$ cat src/rtl/multi_digit_counter_display_if.sv
// Control and display signal bundle for multi_digit_counter_display.
// The master drives the counter controls; the slave (the counter) drives count, pulses and display pins.
interface multi_digit_counter_display_if #(
    parameter int DIGITS = 4
);
    logic                  enable;
    logic                  up_down;
    logic                  load;
    logic [4*DIGITS-1:0]   load_value;
    logic [4*DIGITS-1:0]   count;
    logic                  tick;
    logic                  wrap;
    logic [6:0]            abcdefg;
    logic [DIGITS-1:0]     digit_sel;

    modport master (
        output enable, up_down, load, load_value,
        input  count, tick, wrap, abcdefg, digit_sel
    );

    modport slave (
        input  enable, up_down, load, load_value,
        output count, tick, wrap, abcdefg, digit_sel
    );
endinterface

$ cat src/rtl/multi_digit_counter_display.sv
// Multi-digit BCD/hex up/down counter with tick prescaler, synchronous load and wrap flag,
// driving a time-multiplexed 7-segment display with optional leading-zero blanking.
module multi_digit_counter_display #(
    parameter int DIGITS    = 4,
    parameter int HEX_MODE  = 0,
    parameter int COUNT_DIV = 12_000_000,
    parameter int SCAN_DIV  = 3000,
    parameter int BLANK_LZ  = 0
) (
    input  logic                          clock,
    input  logic                          reset,
    multi_digit_counter_display_if.slave  bus
);

    localparam int PW = (COUNT_DIV > 1) ? $clog2(COUNT_DIV) : 1;
    localparam int SW = (SCAN_DIV > 1) ? $clog2(SCAN_DIV) : 1;
    localparam int IW = (DIGITS > 1) ? $clog2(DIGITS) : 1;

    localparam logic [3:0]    MAX_DIGIT  = (HEX_MODE != 0) ? 4'hF : 4'h9;
    localparam logic [PW-1:0] PRESC_LAST = PW'(COUNT_DIV - 1);
    localparam logic [SW-1:0] SCAN_LAST  = SW'(SCAN_DIV - 1);
    localparam logic [IW-1:0] IDX_LAST   = IW'(DIGITS - 1);
    localparam logic [6:0]    GLYPH_ZERO = 7'b1111110;

    logic [4*DIGITS-1:0] count_q;
    logic [PW-1:0]       presc_q;
    logic                tick_q;
    logic                wrap_q;
    logic [SW-1:0]       scan_cnt_q;
    logic [IW-1:0]       scan_idx_q;
    logic [DIGITS-1:0]   digit_sel_q;
    logic [6:0]          abcdefg_q;

    logic [4*DIGITS-1:0] count_step;
    logic                step_wrap;
    logic [4*DIGITS-1:0] load_clamped;
    logic [DIGITS-1:0]   blank_mask;
    logic                upper_zero;
    logic [3:0]          cur_digit;

    function automatic logic [6:0] seg_decode(input logic [3:0] d);
        case (d)
            4'h0:    seg_decode = 7'b1111110;
            4'h1:    seg_decode = 7'b0110000;
            4'h2:    seg_decode = 7'b1101101;
            4'h3:    seg_decode = 7'b1111001;
            4'h4:    seg_decode = 7'b0110011;
            4'h5:    seg_decode = 7'b1011011;
            4'h6:    seg_decode = 7'b1011111;
            4'h7:    seg_decode = 7'b1110000;
            4'h8:    seg_decode = 7'b1111111;
            4'h9:    seg_decode = 7'b1111011;
            4'hA:    seg_decode = 7'b1110111;
            4'hB:    seg_decode = 7'b0011111;
            4'hC:    seg_decode = 7'b1001110;
            4'hD:    seg_decode = 7'b0111101;
            4'hE:    seg_decode = 7'b1001111;
            default: seg_decode = 7'b1000111;
        endcase
    endfunction

    // Ripple carry/borrow: step_wrap starts as the incoming carry and survives only if every digit rolled.
    always_comb begin
        // NOTE: every combinational output gets a default first so no path can infer a latch.
        count_step = count_q;
        step_wrap  = 1'b1;
        for (int i = 0; i < DIGITS; i++) begin
            if (step_wrap) begin
                if (bus.up_down) begin
                    if (count_q[4*i +: 4] == MAX_DIGIT) begin
                        count_step[4*i +: 4] = 4'h0;
                    end else begin
                        count_step[4*i +: 4] = count_q[4*i +: 4] + 4'h1;
                        step_wrap            = 1'b0;
                    end
                end else begin
                    if (count_q[4*i +: 4] == 4'h0) begin
                        count_step[4*i +: 4] = MAX_DIGIT;
                    end else begin
                        count_step[4*i +: 4] = count_q[4*i +: 4] - 4'h1;
                        step_wrap            = 1'b0;
                    end
                end
            end
        end
    end

    always_comb begin
        load_clamped = bus.load_value;
        if (HEX_MODE == 0) begin
            for (int i = 0; i < DIGITS; i++) begin
                if (bus.load_value[4*i +: 4] > 4'd9) load_clamped[4*i +: 4] = 4'd9;
            end
        end
    end

    // Digit i (i > 0) is blanked when it and all digits above it are zero.
    always_comb begin
        blank_mask = '0;
        upper_zero = 1'b1;
        for (int i = DIGITS - 1; i > 0; i--) begin
            upper_zero    = upper_zero & (count_q[4*i +: 4] == 4'h0);
            blank_mask[i] = upper_zero && (BLANK_LZ != 0);
        end
    end

    assign cur_digit = count_q[4*scan_idx_q +: 4];

    // Load outranks a step on the same edge and restarts the prescaler.
    always_ff @(posedge clock) begin
        // NOTE: sequential state uses non-blocking assignments so every register samples pre-edge values.
        if (reset) begin
            count_q <= '0;
            presc_q <= '0;
            tick_q  <= 1'b0;
            wrap_q  <= 1'b0;
        end else if (bus.load) begin
            count_q <= load_clamped;
            presc_q <= '0;
            tick_q  <= 1'b0;
            wrap_q  <= 1'b0;
        end else if (bus.enable && (presc_q == PRESC_LAST)) begin
            count_q <= count_step;
            presc_q <= '0;
            tick_q  <= 1'b1;
            wrap_q  <= step_wrap;
        end else begin
            if (bus.enable) presc_q <= presc_q + PW'(1);
            tick_q <= 1'b0;
            wrap_q <= 1'b0;
        end
    end

    always_ff @(posedge clock) begin
        if (reset) begin
            scan_cnt_q <= '0;
            scan_idx_q <= '0;
        end else if (scan_cnt_q == SCAN_LAST) begin
            scan_cnt_q <= '0;
            scan_idx_q <= (scan_idx_q == IDX_LAST) ? '0 : scan_idx_q + IW'(1);
        end else begin
            scan_cnt_q <= scan_cnt_q + SW'(1);
        end
    end

    // Select and segments are registered together so the pins never show a mismatched pair.
    always_ff @(posedge clock) begin
        if (reset) begin
            digit_sel_q <= DIGITS'(1);
            abcdefg_q   <= GLYPH_ZERO;
        end else begin
            digit_sel_q <= DIGITS'(1) << scan_idx_q;
            abcdefg_q   <= blank_mask[scan_idx_q] ? 7'b0000000 : seg_decode(cur_digit);
        end
    end

    assign bus.count     = count_q;
    assign bus.tick      = tick_q;
    assign bus.wrap      = wrap_q;
    assign bus.digit_sel = digit_sel_q;
    assign bus.abcdefg   = abcdefg_q;

endmodule

$ cat src/flat_wrapper.sv
// flat-port wrapper written by rule: the top's interface ports become plain ports
module multi_digit_counter_display_flat 
#(
    parameter int DIGITS    = 4,
    parameter int HEX_MODE  = 0,
    parameter int COUNT_DIV = 12_000_000,
    parameter int SCAN_DIV  = 3000,
    parameter int BLANK_LZ  = 0
)
  (clock, reset, bus_enable, bus_up_down, bus_load, bus_load_value, bus_count, bus_tick, bus_wrap, bus_abcdefg, bus_digit_sel);
  multi_digit_counter_display_if #(.DIGITS(DIGITS)) bus_i ();
  input  logic clock;
  input  logic reset;
  input wire logic [$bits(bus_i.enable)-1:0] bus_enable;
  input wire logic [$bits(bus_i.up_down)-1:0] bus_up_down;
  input wire logic [$bits(bus_i.load)-1:0] bus_load;
  input wire logic [$bits(bus_i.load_value)-1:0] bus_load_value;
  output wire logic [$bits(bus_i.count)-1:0] bus_count;
  output wire logic [$bits(bus_i.tick)-1:0] bus_tick;
  output wire logic [$bits(bus_i.wrap)-1:0] bus_wrap;
  output wire logic [$bits(bus_i.abcdefg)-1:0] bus_abcdefg;
  output wire logic [$bits(bus_i.digit_sel)-1:0] bus_digit_sel;
  assign bus_i.enable = bus_enable;
  assign bus_i.up_down = bus_up_down;
  assign bus_i.load = bus_load;
  assign bus_i.load_value = bus_load_value;
  assign bus_count = bus_i.count;
  assign bus_tick = bus_i.tick;
  assign bus_wrap = bus_i.wrap;
  assign bus_abcdefg = bus_i.abcdefg;
  assign bus_digit_sel = bus_i.digit_sel;
  multi_digit_counter_display #(.DIGITS(DIGITS), .HEX_MODE(HEX_MODE), .COUNT_DIV(COUNT_DIV), .SCAN_DIV(SCAN_DIV), .BLANK_LZ(BLANK_LZ)) u_core (.clock(clock), .reset(reset), .bus(bus_i));
endmodule
$ cat config.mk
export PLATFORM = ihp-sg13g2
export DESIGN_NAME = multi_digit_counter_display_flat
export DESIGN_NICKNAME = d
export VERILOG_FILES = /design/src/rtl/multi_digit_counter_display_if.sv /design/src/rtl/multi_digit_counter_display.sv /design/src/flat_wrapper.sv
export SDC_FILE = /design/constraint.sdc
export NUM_CORES = 1
export LEC_CHECK = 0
export BUFFER_PORTS_ARGS = -buffer_cell sg13g2_buf_2
export CORE_UTILIZATION = 55
export CTS_BUF_LIST = sg13g2_buf_16
export DETAILED_ROUTE_END_ITERATION = 8
export PLACE_DENSITY = 0.84
export RECOVER_POWER = 25
export SETUP_SLACK_MARGIN = 0.05
export SLEW_MARGIN = 20
export SYNTH_ARGS = -nofsm -noshare
export SYNTH_HDL_FRONTEND = slang
export SYNTH_SLANG_ARGS = --single-unit
$ cat constraint.sdc
create_clock -name clock -period 3.4 [get_ports clock]
set_input_delay 0.17 -clock clock [delete_from_list [all_inputs] [get_ports clock]]
set_output_delay 0.17 -clock clock [all_outputs]
set_load 0.05 [all_outputs]
==> results.ini, run 1 <==
[status]
status=finished with violations
violations=fanout limit

[clock_network]
cts_setup_buffers=0
cts_buffers=17
cts_buffer_depth=2
holdBufCountCts=0
cts_tree=done
clkSinkCount=67
clock_latency_ns=0.22
cts_root_buf=buf_16
cts_resized=0
cts.htree.levels=4
path_clk_slew_ns=0.02

[global_routing]
grt_max_degree=17
grt_pass1_vias=3551
grt_overflow_total=0
grt_usage_pct=8.40
antenna_found_initial=0
grt_first_pass_wirelength_um=22700

[sta]
tightest_slew_ns=0.356
whs_ns=0.129
fin_setup_tns_ns=0
drv_fanout=1
maxSlewViolCount=0
hold_viol=0
fin_crit_sh_pct=47.4
clock_skew_ns=0.0128
clock.fmax_ghz=0.621
slew_headroom_pct=85.8
rsz0062_at_grt=no
setup_viol=0
finalCriticalPeriod_ns=1.61

[logic_synthesis]
synthDistinctLibCells=36
synth_warnings=1
syn_inst=485
synth_flop_cell=dfrbpq_1
syn_area_per_cell_um2=15.5
ys_ff_latch=67
synth_area_um2=7510
ys_seq_area_share_pct=43.7

[cells_and_area]
final_nets=631
drive_gt1_share_pct=8.70
nFillCells=632
ff_latch_area_um2=3280
most-common-layout-cells=dfrbpq_1 (67), tiehi (67), nor2_1 (63)
area_growth_pct=21.0
instances_no_fill=621
num_antenna_cells=0
multi_input_area_um2=3690
utilization_pct=69.0

[worst_hold_path]
hold_start=bus_load_value[14]
hold_depth=3
min_path_type=primary input to flip-flop
min_to=u_core.bus.count[14]

[flow_run]
max_cap_viol_count=0

[die]
die_y_um=152
die_area_um2=23100
initial_utilization_pct=57.0
die_w_um=152
coreArea_um2=13200
rows=30
taps=0
io_pins=50

[critical_path]
cp_max_fo=8
r2r_start=u_core.presc_q[0]
crit_path_end_kind=flip-flop
r2r-end=u_core.presc_q[13]
startpoint_type=flip-flop
cp.required_ns=3.49
criticalPathCategory=flip-flop to flip-flop
r2r_slack_ns=1.79
worstPathArrival_ns=1.70
rr_worst_depth=7

[placement]
dp.cells=591
port_buffers=49
place_congestion=0.493
dpl.hpwl_um=10600

[pwr]
power.density_nw_per_um2=252
peakVddDrop_uv=3130
power_mw=2.29
p_leak_nw=309

[drt]
drc=0
vias=3764
wire_per_inst_um=22.7
drt_iter0_drc=322
routed_wl_um=14100
postRouteAntennaNets=0
vias_per_cell=6.06
drt_first_pass_iters=4

layout make-up:
| type | count | area share [%] |
|---|---|---|
| tie | 67 | 5.35 |
| multi-input combinational | 352 | 40.7 |
| clock buffer | 17 | 8.49 |
| clock inverter | 13 | 0.779 |
| sequential | 67 | 36.1 |
| inverter | 21 | 1.26 |
| timing repair buffer | 84 | 7.33 |
flip-flops by register name, indices dropped and copies added, names as in the netlist:
signal                flops
u_core.presc_q           24
u_core.bus.tick           1
u_core.bus.wrap           1
u_core.bus.digit_sel      4
u_core.scan_cnt_q        12
u_core.scan_idx_q         2
u_core.bus.count         16
u_core.bus.abcdefg        7
worst max path at each step:
stage                   startpoint  slack [ns]                   end
2_1_floorplan  u_core.bus.count[0]        1.95  u_core.bus.count[13]
3_3_place_gp            bus_enable        1.84    u_core.presc_q[21]
3_5_place_dp            bus_enable        1.77    u_core.presc_q[13]
4_1_cts          u_core.presc_q[0]        1.78    u_core.presc_q[14]
5_1_grt          u_core.presc_q[7]        1.62    u_core.presc_q[13]
6_report         u_core.presc_q[0]        1.79    u_core.presc_q[13]
report_power, final:
part | internal (mW) | switching (mW) | total [mW]
clock network | 0.731 | 0.297 | 1.03
logic | 0.0554 | 0.111 | 0.167
registers | 1.08 | 0.0136 | 1.10
total | 1.87 | 0.422 | 2.29
worst max-delay path, cell delays in order (launching register included):
cell	delay [ns]
dfrbpq_1	0.21
and4_1	0.24
and4_2	0.24
nand3_1	0.21
nand2b_1	0.18
buf_1	0.15
buf_1	0.18
nor2_1	0.07
stage by stage:
step / setup WS, ns / instance area, µm²
floorplan: 1.95 / 7990
detailed placement: 1.77 / 8280
CTS: 1.78 / 9120
finish: 1.79 / 9080
global placement: 1.84 / 8280
global route: 1.62 / 9080
cells by family after synthesis:
family / after synthesis / share of synthesized area [%]
xor gates and xnor gates: 45 / 8.70
other: 1 / 0.0967
and+or+nand+nor: 207 / 25.1
DFF: 67 / 43.7
AOI/OAI and AO/OA: 90 / 11.9
buffers and inverters: 65 / 6.98
muxes: 10 / 3.48
synthesized netlist by cell type, types with 8 or more instances:
cell type / number / area, µm²
and2_1: 12 / 109
nand3_1: 20 / 181
inv_1: 21 / 114
nand2_1: 28 / 203
nand4_1: 10 / 109
a221oi_1: 10 / 145
dfrbpq_1: 67 / 3280
o21ai_1: 34 / 308
nor2_1: 63 / 457
and4_1: 8 / 116
nor3_1: 18 / 163
buf_1: 30 / 218
a21oi_1: 37 / 336
xnor2_1: 28 / 406
xor2_1: 17 / 247
layer usage:
layer / wire length, µm / GRT usage [%] / up-vias / share of wire [%]
Metal3: 5280 / 10.8 / 145 / 38
Metal4: 769 / 0.393 / 0 / 5.5
Metal5: 0 / 0 / - / 0
Metal1: - / - / 1920 / -
Metal2: 8030 / 24.2 / 1699 / 57
Note: power is estimated with default switching activity, not from simulation.
==> run 2, diff against run 1 <==
--- a/config.mk
+++ b/config.mk
@@ -5,6 +5,7 @@
 export SDC_FILE = /design/constraint.sdc
 export NUM_CORES = 1
 export LEC_CHECK = 0
+export ABC_AREA = 1
 export BUFFER_PORTS_ARGS = -buffer_cell sg13g2_buf_2
 export CORE_UTILIZATION = 55
 export CTS_BUF_LIST = sg13g2_buf_16
==> constraint.sdc (replaced) <==
create_clock -name clock -period 1.6 [get_ports clock]
set_input_delay 0.08 -clock clock [delete_from_list [all_inputs] [get_ports clock]]
set_output_delay 0.08 -clock clock [all_outputs]
set_load 0.05 [all_outputs]
==> results.ini, run 2 <==
[logic_synthesis]
yosys.cell_count.top_type=nor2_1  ; was dfrbpq_1
synth.mux.area_fraction_pct=0.256  ; was 3.48%
netlist.area_leader.share_pct=46.2  ; was 43.7%
synth-simple-area-share_pct=32.3  ; was 25.1%
synth_area_um2=7100  ; was 7510 µm²
syn_inst=525  ; was 485
synthTopCellsByCount=nor2_1 (93), dfrbpq_1 (67), inv_1 (66)  ; was dfrbpq_1 (67), nor2_1 (63), a21oi_1 (37)
synth_comb_area_leader=simple AND/OR/NAND/NOR gates  ; unchanged
synth_warnings=1  ; unchanged
synth_flop_cell=dfrbpq_1  ; unchanged
syn_area_per_cell_um2=13.5  ; was 15.5 µm²
ys_seq_area_share_pct=46.2  ; was 43.7%
synthTopCellsByArea=dfrbpq_1 (46%), nor2_1 (9.5%), nand2_1 (6.6%)  ; was dfrbpq_1 (44%), nor2_1 (6.1%), xnor2_1 (5.4%)
synth_top_cell_by_area=dfrbpq_1  ; unchanged
synthDistinctLibCells=28  ; was 36
synth_compound_area_share_pct=11.6  ; was 11.9%
synthXorXnorAreaFrac_pct=1.43  ; was 8.70%
ys_ff_latch=67  ; unchanged

[die]
initial_utilization_pct=57.2  ; was 57.0%
io_pins=50  ; unchanged
rows=29  ; was 30
die_w_um=149  ; was 152 µm
coreArea_um2=12400  ; was 13200 µm²
die_y_um=149  ; was 152 µm
taps=0  ; unchanged
die_area_um2=22100  ; was 23100 µm²

[status]
violations=fanout limit  ; unchanged
status=finished with violations  ; unchanged

[cells_and_area]
largest_register_ffs=24  ; unchanged
final_nets=678  ; was 631
drive_gt1_share_pct=9.88  ; was 8.70%
mostFrequentLayoutCell=nor2_1
area_growth_pct=23.7  ; was 21.0%
utilization_pct=70.7  ; was 69.0%
num_antenna_cells=0  ; unchanged
regMostFlops=u_core.presc_q  ; unchanged
most-common-layout-cells=nor2_1 (93), inv_1 (79), dfrbpq_1 (67), tiehi (67), nand2_1 (64)  ; was dfrbpq_1 (67), tiehi (67), nor2_1 (63)

[drt]
drt_iter0_drc=311  ; was 322
wl_metal3_um=5590  ; was 5280 µm
wire_per_inst_um=20.2  ; was 22.7 µm
drt_first_pass_iters=5  ; was 4
wl_metal2_um=7140  ; was 8030 µm
wl_metal4_um=738  ; was 769 µm
vias_per_cell=5.58  ; was 6.06
routed_wl_um=13500  ; was 14100 µm
postRouteAntennaNets=0  ; unchanged
drc=0  ; unchanged
vias=3728  ; was 3764

[sta]
fin_setup_tns_ns=0  ; unchanged
hold_viol=0  ; unchanged
fin_ws_ns=0.165  ; was 1.79 ns
tightest_slew_ns=0.340  ; was 0.356 ns
clock_skew_ns=0.00653  ; was 0.0128 ns
maxSlewViolCount=0  ; unchanged
drv_fanout=1  ; unchanged
setup_viol=0  ; unchanged
rsz0062_at_grt=no  ; unchanged
finalCriticalPeriod_ns=1.44  ; was 1.61 ns
slew_headroom_pct=86.4  ; was 85.8%
fin_crit_sh_pct=89.7  ; was 47.4%
clock.fmax_ghz=0.697  ; was 0.621 GHz

[clock_network]
cts_root_buf=buf_16  ; unchanged
cts_buffers=17  ; unchanged
clock_latency_ns=0.21  ; was 0.22 ns
cts.htree.levels=4  ; unchanged
holdBufCountCts=0  ; unchanged
path_clk_slew_ns=0.02  ; about the same
cts_tree=done  ; unchanged
cts_buffer_depth=2  ; unchanged
clkSinkCount=67  ; unchanged

[global_routing]
use_metal2_pct=22.7  ; was 24.2%
grt_usage_pct=8.66  ; was 8.40%
grt_first_pass_wirelength_um=22100  ; was 22700 µm
grt.busiest_layer=Metal2  ; unchanged
grt_pass1_vias=3661  ; was 3551
grt_use_metal4_pct=0.292  ; was 0.393%
gr-usage-metal3_pct=12.8  ; was 10.8%
grt_max_degree=17  ; unchanged
grt_overflow_total=0  ; unchanged
antenna_found_initial=0  ; unchanged

[critical_path]
crit_path_end_kind=flip-flop  ; unchanged
startpoint_type=flip-flop  ; unchanged
cp_max_fo=8  ; unchanged
criticalPathCategory=flip-flop to flip-flop  ; unchanged
worstPathArrival_ns=1.52  ; was 1.70 ns
cp.required_ns=1.69  ; was 3.49 ns

[pwr]
p_int_mw=3.98  ; was 1.87 mW
peakVddDrop_uv=10000  ; was 3130 µV
switching_share_pct=18.6  ; was 18.4%
p_leak_nw=272  ; was 309 nW
power.density_nw_per_um2=556  ; was 252 nW/µm²
comb_power_share_pct=7.6  ; was 7.3%
power_mw=4.88  ; was 2.29 mW
clkPwrFrac_pct=44.4  ; was 44.9%
power.share.sequential_pct=48.0  ; was 47.8%
power.switching_uw=907  ; was 422 µW

[worst_hold_path]
min_path_type=primary input to flip-flop  ; unchanged

[placement]
place_congestion=0.510  ; was 0.493
pre_cts_ws_ns=0.0847  ; was 1.77 ns
dpl.hpwl_um=10300  ; was 10600 µm
port_buffers=49  ; unchanged

[flow_run]
max_cap_viol_count=0  ; unchanged

## run 2: power by group through the flow
stage / Combinational (mW) / Clock, mW / Sequential [mW]
final: 0.372 / 2.17 / 2.34
after global routing: 0.413 / 2.27 / 2.35
after CTS: 0.372 / 2.19 / 2.34
after detailed placement: 0.367 / 0 / 2.36
after global placement: 0.355 / 0 / 2.36
after floorplan: 0.215 / 0 / 2.41
## run 2: logic make-up (layout without fill, tap and decap cells)
kind of cell	Yosys count	in the layout
AO/OA/AOI/OAI	87	87
XOR/XNOR	7	7
buffers and inverters	88	165
flip-flops	67	67
multiplexers	1	1
other	1	67
AND/OR/NAND/NOR	274	274
## run 2: metrics by stage
step / hold slack [ns] / instances / area (µm²)
after floorplan: 0.216 / 591 / 7580
after global placement: 0.253 / 633 / 7920
after detailed placement: 0.253 / 633 / 7920
after CTS: 0.0281 / 663 / 8760
after global routing: 0.0242 / 668 / 8780
final: 0.0361 / 668 / 8780
## run 2: worst paths after layout
kind,from,to,slack (ns),cells after the start
worst min-delay path,reset,u_core.bus.count[12],0.04,2
worst max-delay path,u_core.scan_idx_q[0],u_core.bus.abcdefg[3],0.16,8
worst min register to register,u_core.scan_cnt_q[0],u_core.scan_cnt_q[0],0.28,1
worst max register to register,u_core.scan_idx_q[0],u_core.bus.abcdefg[3],0.16,8
## run 2: layout make-up
class	count	area (µm²)
clock buffers	17	771
clock inverters	13	70.8
fillers	615	3640
inverters	67	367
multi-input cells	369	3240
flip-flops and latches	67	3280
tie cells	67	486
repair buffers	68	561
## run 2: layer usage
| layer | up-vias | share of wire (%) |
|---|---|---|
| Metal2 | 1628 | 53 |
| Metal4 | 0 | 5.5 |
| Metal1 | 1970 | - |
| Metal3 | 130 | 41 |
| Metal5 | - | 0 |
## run 2: critical path, cell delays in order (launching register included)
cell	delay, ns
dfrbpq_1	0.25
nor2_1	0.25
inv_1	0.11
o21ai_1	0.26
nand2_1	0.13
a21oi_1	0.13
nand2_1	0.09
o21ai_1	0.05
nand2_1	0.05
## run 2: repair_timing
action,4_1_cts,5_1_grt
setup buffers,0,5
gates resized for setup,0,2
endpoints found under the setup margin,0,30
==> run 3, diff against run 2 <==
--- a/config.mk
+++ b/config.mk
@@ -7,10 +7,12 @@
 export LEC_CHECK = 0
 export ABC_AREA = 1
 export BUFFER_PORTS_ARGS = -buffer_cell sg13g2_buf_2
-export CORE_UTILIZATION = 55
+export CELL_PAD_IN_SITES_DETAIL_PLACEMENT = 0
+export CELL_PAD_IN_SITES_GLOBAL_PLACEMENT = 1
+export CORE_UTILIZATION = 45
 export CTS_BUF_LIST = sg13g2_buf_16
 export DETAILED_ROUTE_END_ITERATION = 8
-export PLACE_DENSITY = 0.84
+export PLACE_DENSITY = 0.88
 export RECOVER_POWER = 25
 export SETUP_SLACK_MARGIN = 0.05
 export SLEW_MARGIN = 20
==> results.ini, run 3 (synthesis gave the netlist of run 2 again) <==
[status]
status=finished with violations  ; unchanged
violations=fanout limit  ; unchanged

[critical_path]
rr_worst_depth=10  ; was 8
worstPathCellList=inv_2 > nor2_1 > nor3_1 > a21oi_1 > o21ai_1 > nand2_1 > a21oi_1 > nand2_1 > o21ai_1 > nand2_1  ; was nor2_1 > inv_1 > o21ai_1 > nand2_1 > a21oi_1 > nand2_1 > o21ai_1 > nand2_1
startpoint_type=flip-flop  ; unchanged
cp_max_fo=8  ; unchanged
crit_top_cell=nand2_1  ; unchanged
worstPathArrival_ns=1.46  ; was 1.52 ns
r2r_start=u_core.scan_idx_q[0]  ; unchanged
r2r-end=u_core.bus.abcdefg[3]  ; unchanged
crit_path_max_incr_delay_ns=0.26  ; about the same
cp.required_ns=1.69  ; about the same
crit_buf_inv=1  ; unchanged
crit_path_end_kind=flip-flop  ; unchanged
criticalPathCategory=flip-flop to flip-flop  ; unchanged
r2r_slack_ns=0.22  ; was 0.16 ns
cp_top_family=simple AND/OR/NAND/NOR gates  ; unchanged
crit_slowest_cell=dfrbpq_1  ; was o21ai_1

[placement]
place_congestion=0.503  ; was 0.510
dp.cells=636  ; was 633
dpl.hpwl_um=10200  ; was 10300 µm
port_buffers=49  ; unchanged

[sta]
clock_skew_ns=0.00433  ; was 0.00653 ns
clock.fmax_ghz=0.727  ; was 0.697 GHz
finalCriticalPeriod_ns=1.38  ; was 1.44 ns
tightest_slew_ns=0.332  ; was 0.340 ns
hold_viol=0  ; unchanged
drv_fanout=1  ; unchanged
fin_setup_tns_ns=0  ; unchanged
setup_viol=0  ; unchanged
whs_ns=0.0610  ; was 0.0361 ns
slew_headroom_pct=86.7  ; was 86.4%
fin_crit_sh_pct=86.0  ; was 89.7%
maxSlewViolCount=0  ; unchanged
rsz0062_at_grt=no  ; unchanged

[cells_and_area]
final_nets=684  ; was 678
mostFrequentLayoutCell=nor2_1  ; unchanged
regMostFlops=u_core.presc_q  ; unchanged
most-common-layout-cells=nor2_1 (91), inv_1 (79), dfrbpq_1 (67), tiehi (67), nand2_1 (65)  ; was nor2_1 (93), inv_1 (79), dfrbpq_1 (67), tiehi (67), nand2_1 (64)
largest_register_ffs=24  ; unchanged
num_antenna_cells=0  ; unchanged
drive_gt1_share_pct=10.2  ; was 9.88%
instances_no_fill=674  ; was 668
utilization_pct=58.3  ; was 70.7%
area_growth_pct=24.5  ; was 23.7%

[clock_network]
clkSinkCount=67  ; unchanged
cts_root_buf=buf_16  ; unchanged
holdBufCountCts=0  ; unchanged
cts.htree.levels=4  ; unchanged
cts_buffers=17  ; unchanged
path_clk_slew_ns=0.02  ; about the same
clock_latency_ns=0.21  ; about the same
cts_buffer_depth=2  ; unchanged
cts_tree=done  ; unchanged

[die]
die_area_um2=25800  ; was 22100 µm²
initial_utilization_pct=46.9  ; was 57.2%
taps=0  ; unchanged
io_pins=50  ; unchanged
rows=32  ; was 29
die_w_um=161  ; was 149 µm
die_y_um=161  ; was 149 µm
coreArea_um2=15200  ; was 12400 µm²

[global_routing]
grt_use_metal4_pct=0  ; was 0.292%
use_metal2_pct=18.0  ; was 22.7%
grt.busiest_layer=Metal2  ; unchanged
grt_pass1_vias=3701  ; was 3661
gr-usage-metal3_pct=11.5  ; was 12.8%
grt_usage_pct=7.18  ; was 8.66%
antenna_found_initial=0  ; unchanged
grt_overflow_total=0  ; unchanged
grt_max_degree=17  ; unchanged
grt_first_pass_wirelength_um=21700  ; was 22100 µm

[pwr]
power.density_nw_per_um2=552  ; was 556 nW/µm²
p_leak_nw=435  ; was 272 nW
peakVddDrop_uv=8860  ; was 10000 µV

[worst_hold_path]
hold_depth=2  ; unchanged
hold_start=reset  ; unchanged
min_path_type=primary input to flip-flop  ; unchanged
min_to=u_core.bus.abcdefg[0]  ; was u_core.bus.count[12]

[drt]
wire_per_inst_um=19.3  ; was 20.2 µm
routed_wl_um=13000  ; was 13500 µm
vias=3596  ; was 3728
drt_first_pass_iters=4  ; was 5
drc=0  ; unchanged
drt_iter0_drc=145  ; was 311
vias_per_cell=5.34  ; was 5.58
postRouteAntennaNets=0  ; unchanged

[flow_run]
max_cap_viol_count=0  ; unchanged

-- run 3: cell count changes in the layout (fill, tap and decap cells not counted), sizes merged --
cell	delta
buf	+6
-- run 3: layout make-up --
class	instances	area [µm²]
fill	849	6310
sequential	67	3280
clock buffer	17	771
tie	67	486
inverter	67	367
timing repair buffer	74	599
multi-input combinational	369	3270
clock inverter	13	70.8
-- run 3: timing repair --
action / 4_1_cts / 5_1_grt
resized for setup: 0 / 4
hold endpoints to repair: 0 / 0
setup endpoints to repair: 0 / 25
setup buffers: 0 / 8
-- run 3: where the power goes --
| group | switching (mW) | internal (mW) |
|---|---|---|
| Sequential | 0.0356 | 2.31 |
| Combinational | 0.253 | 0.117 |
| Clock | 0.615 | 1.55 |
-- run 3: worst max-delay path by stage --
stage / from / endpoint / slack [ns] / depth (start not counted)
after floorplan: u_core.bus.count[4] / u_core.bus.count[13] / 0.23 / 11
after global placement: u_core.bus.count[3] / u_core.bus.count[13] / 0.17 / 8
after detailed placement: u_core.presc_q[11] / u_core.bus.count[13] / 0.13 / 9
after CTS: u_core.presc_q[12] / u_core.bus.count[13] / 0.11 / 9
after global routing: u_core.scan_idx_q[0] / u_core.bus.abcdefg[6] / 0.04 / 10
final: u_core.scan_idx_q[0] / u_core.bus.abcdefg[3] / 0.22 / 10
-- run 3: through the flow --
| step | setup WS, ns | power [mW] | instance area [µm²] |
|---|---|---|---|
| global placement | 0.165 | 2.72 | 7940 |
| finish | 0.225 | 4.88 | 8840 |
| CTS | 0.112 | 4.92 | 8790 |
| global route | 0.0380 | 5.05 | 8840 |
| floorplan | 0.233 | 2.63 | 7580 |
| detailed placement | 0.126 | 2.73 | 7940 |
-- run 3: layer usage --
layer	wire length, µm	up-vias
Metal1	-	1985
Metal2	7180	1563
Metal3	5610	48
Metal4	220	0
Metal5	0	-
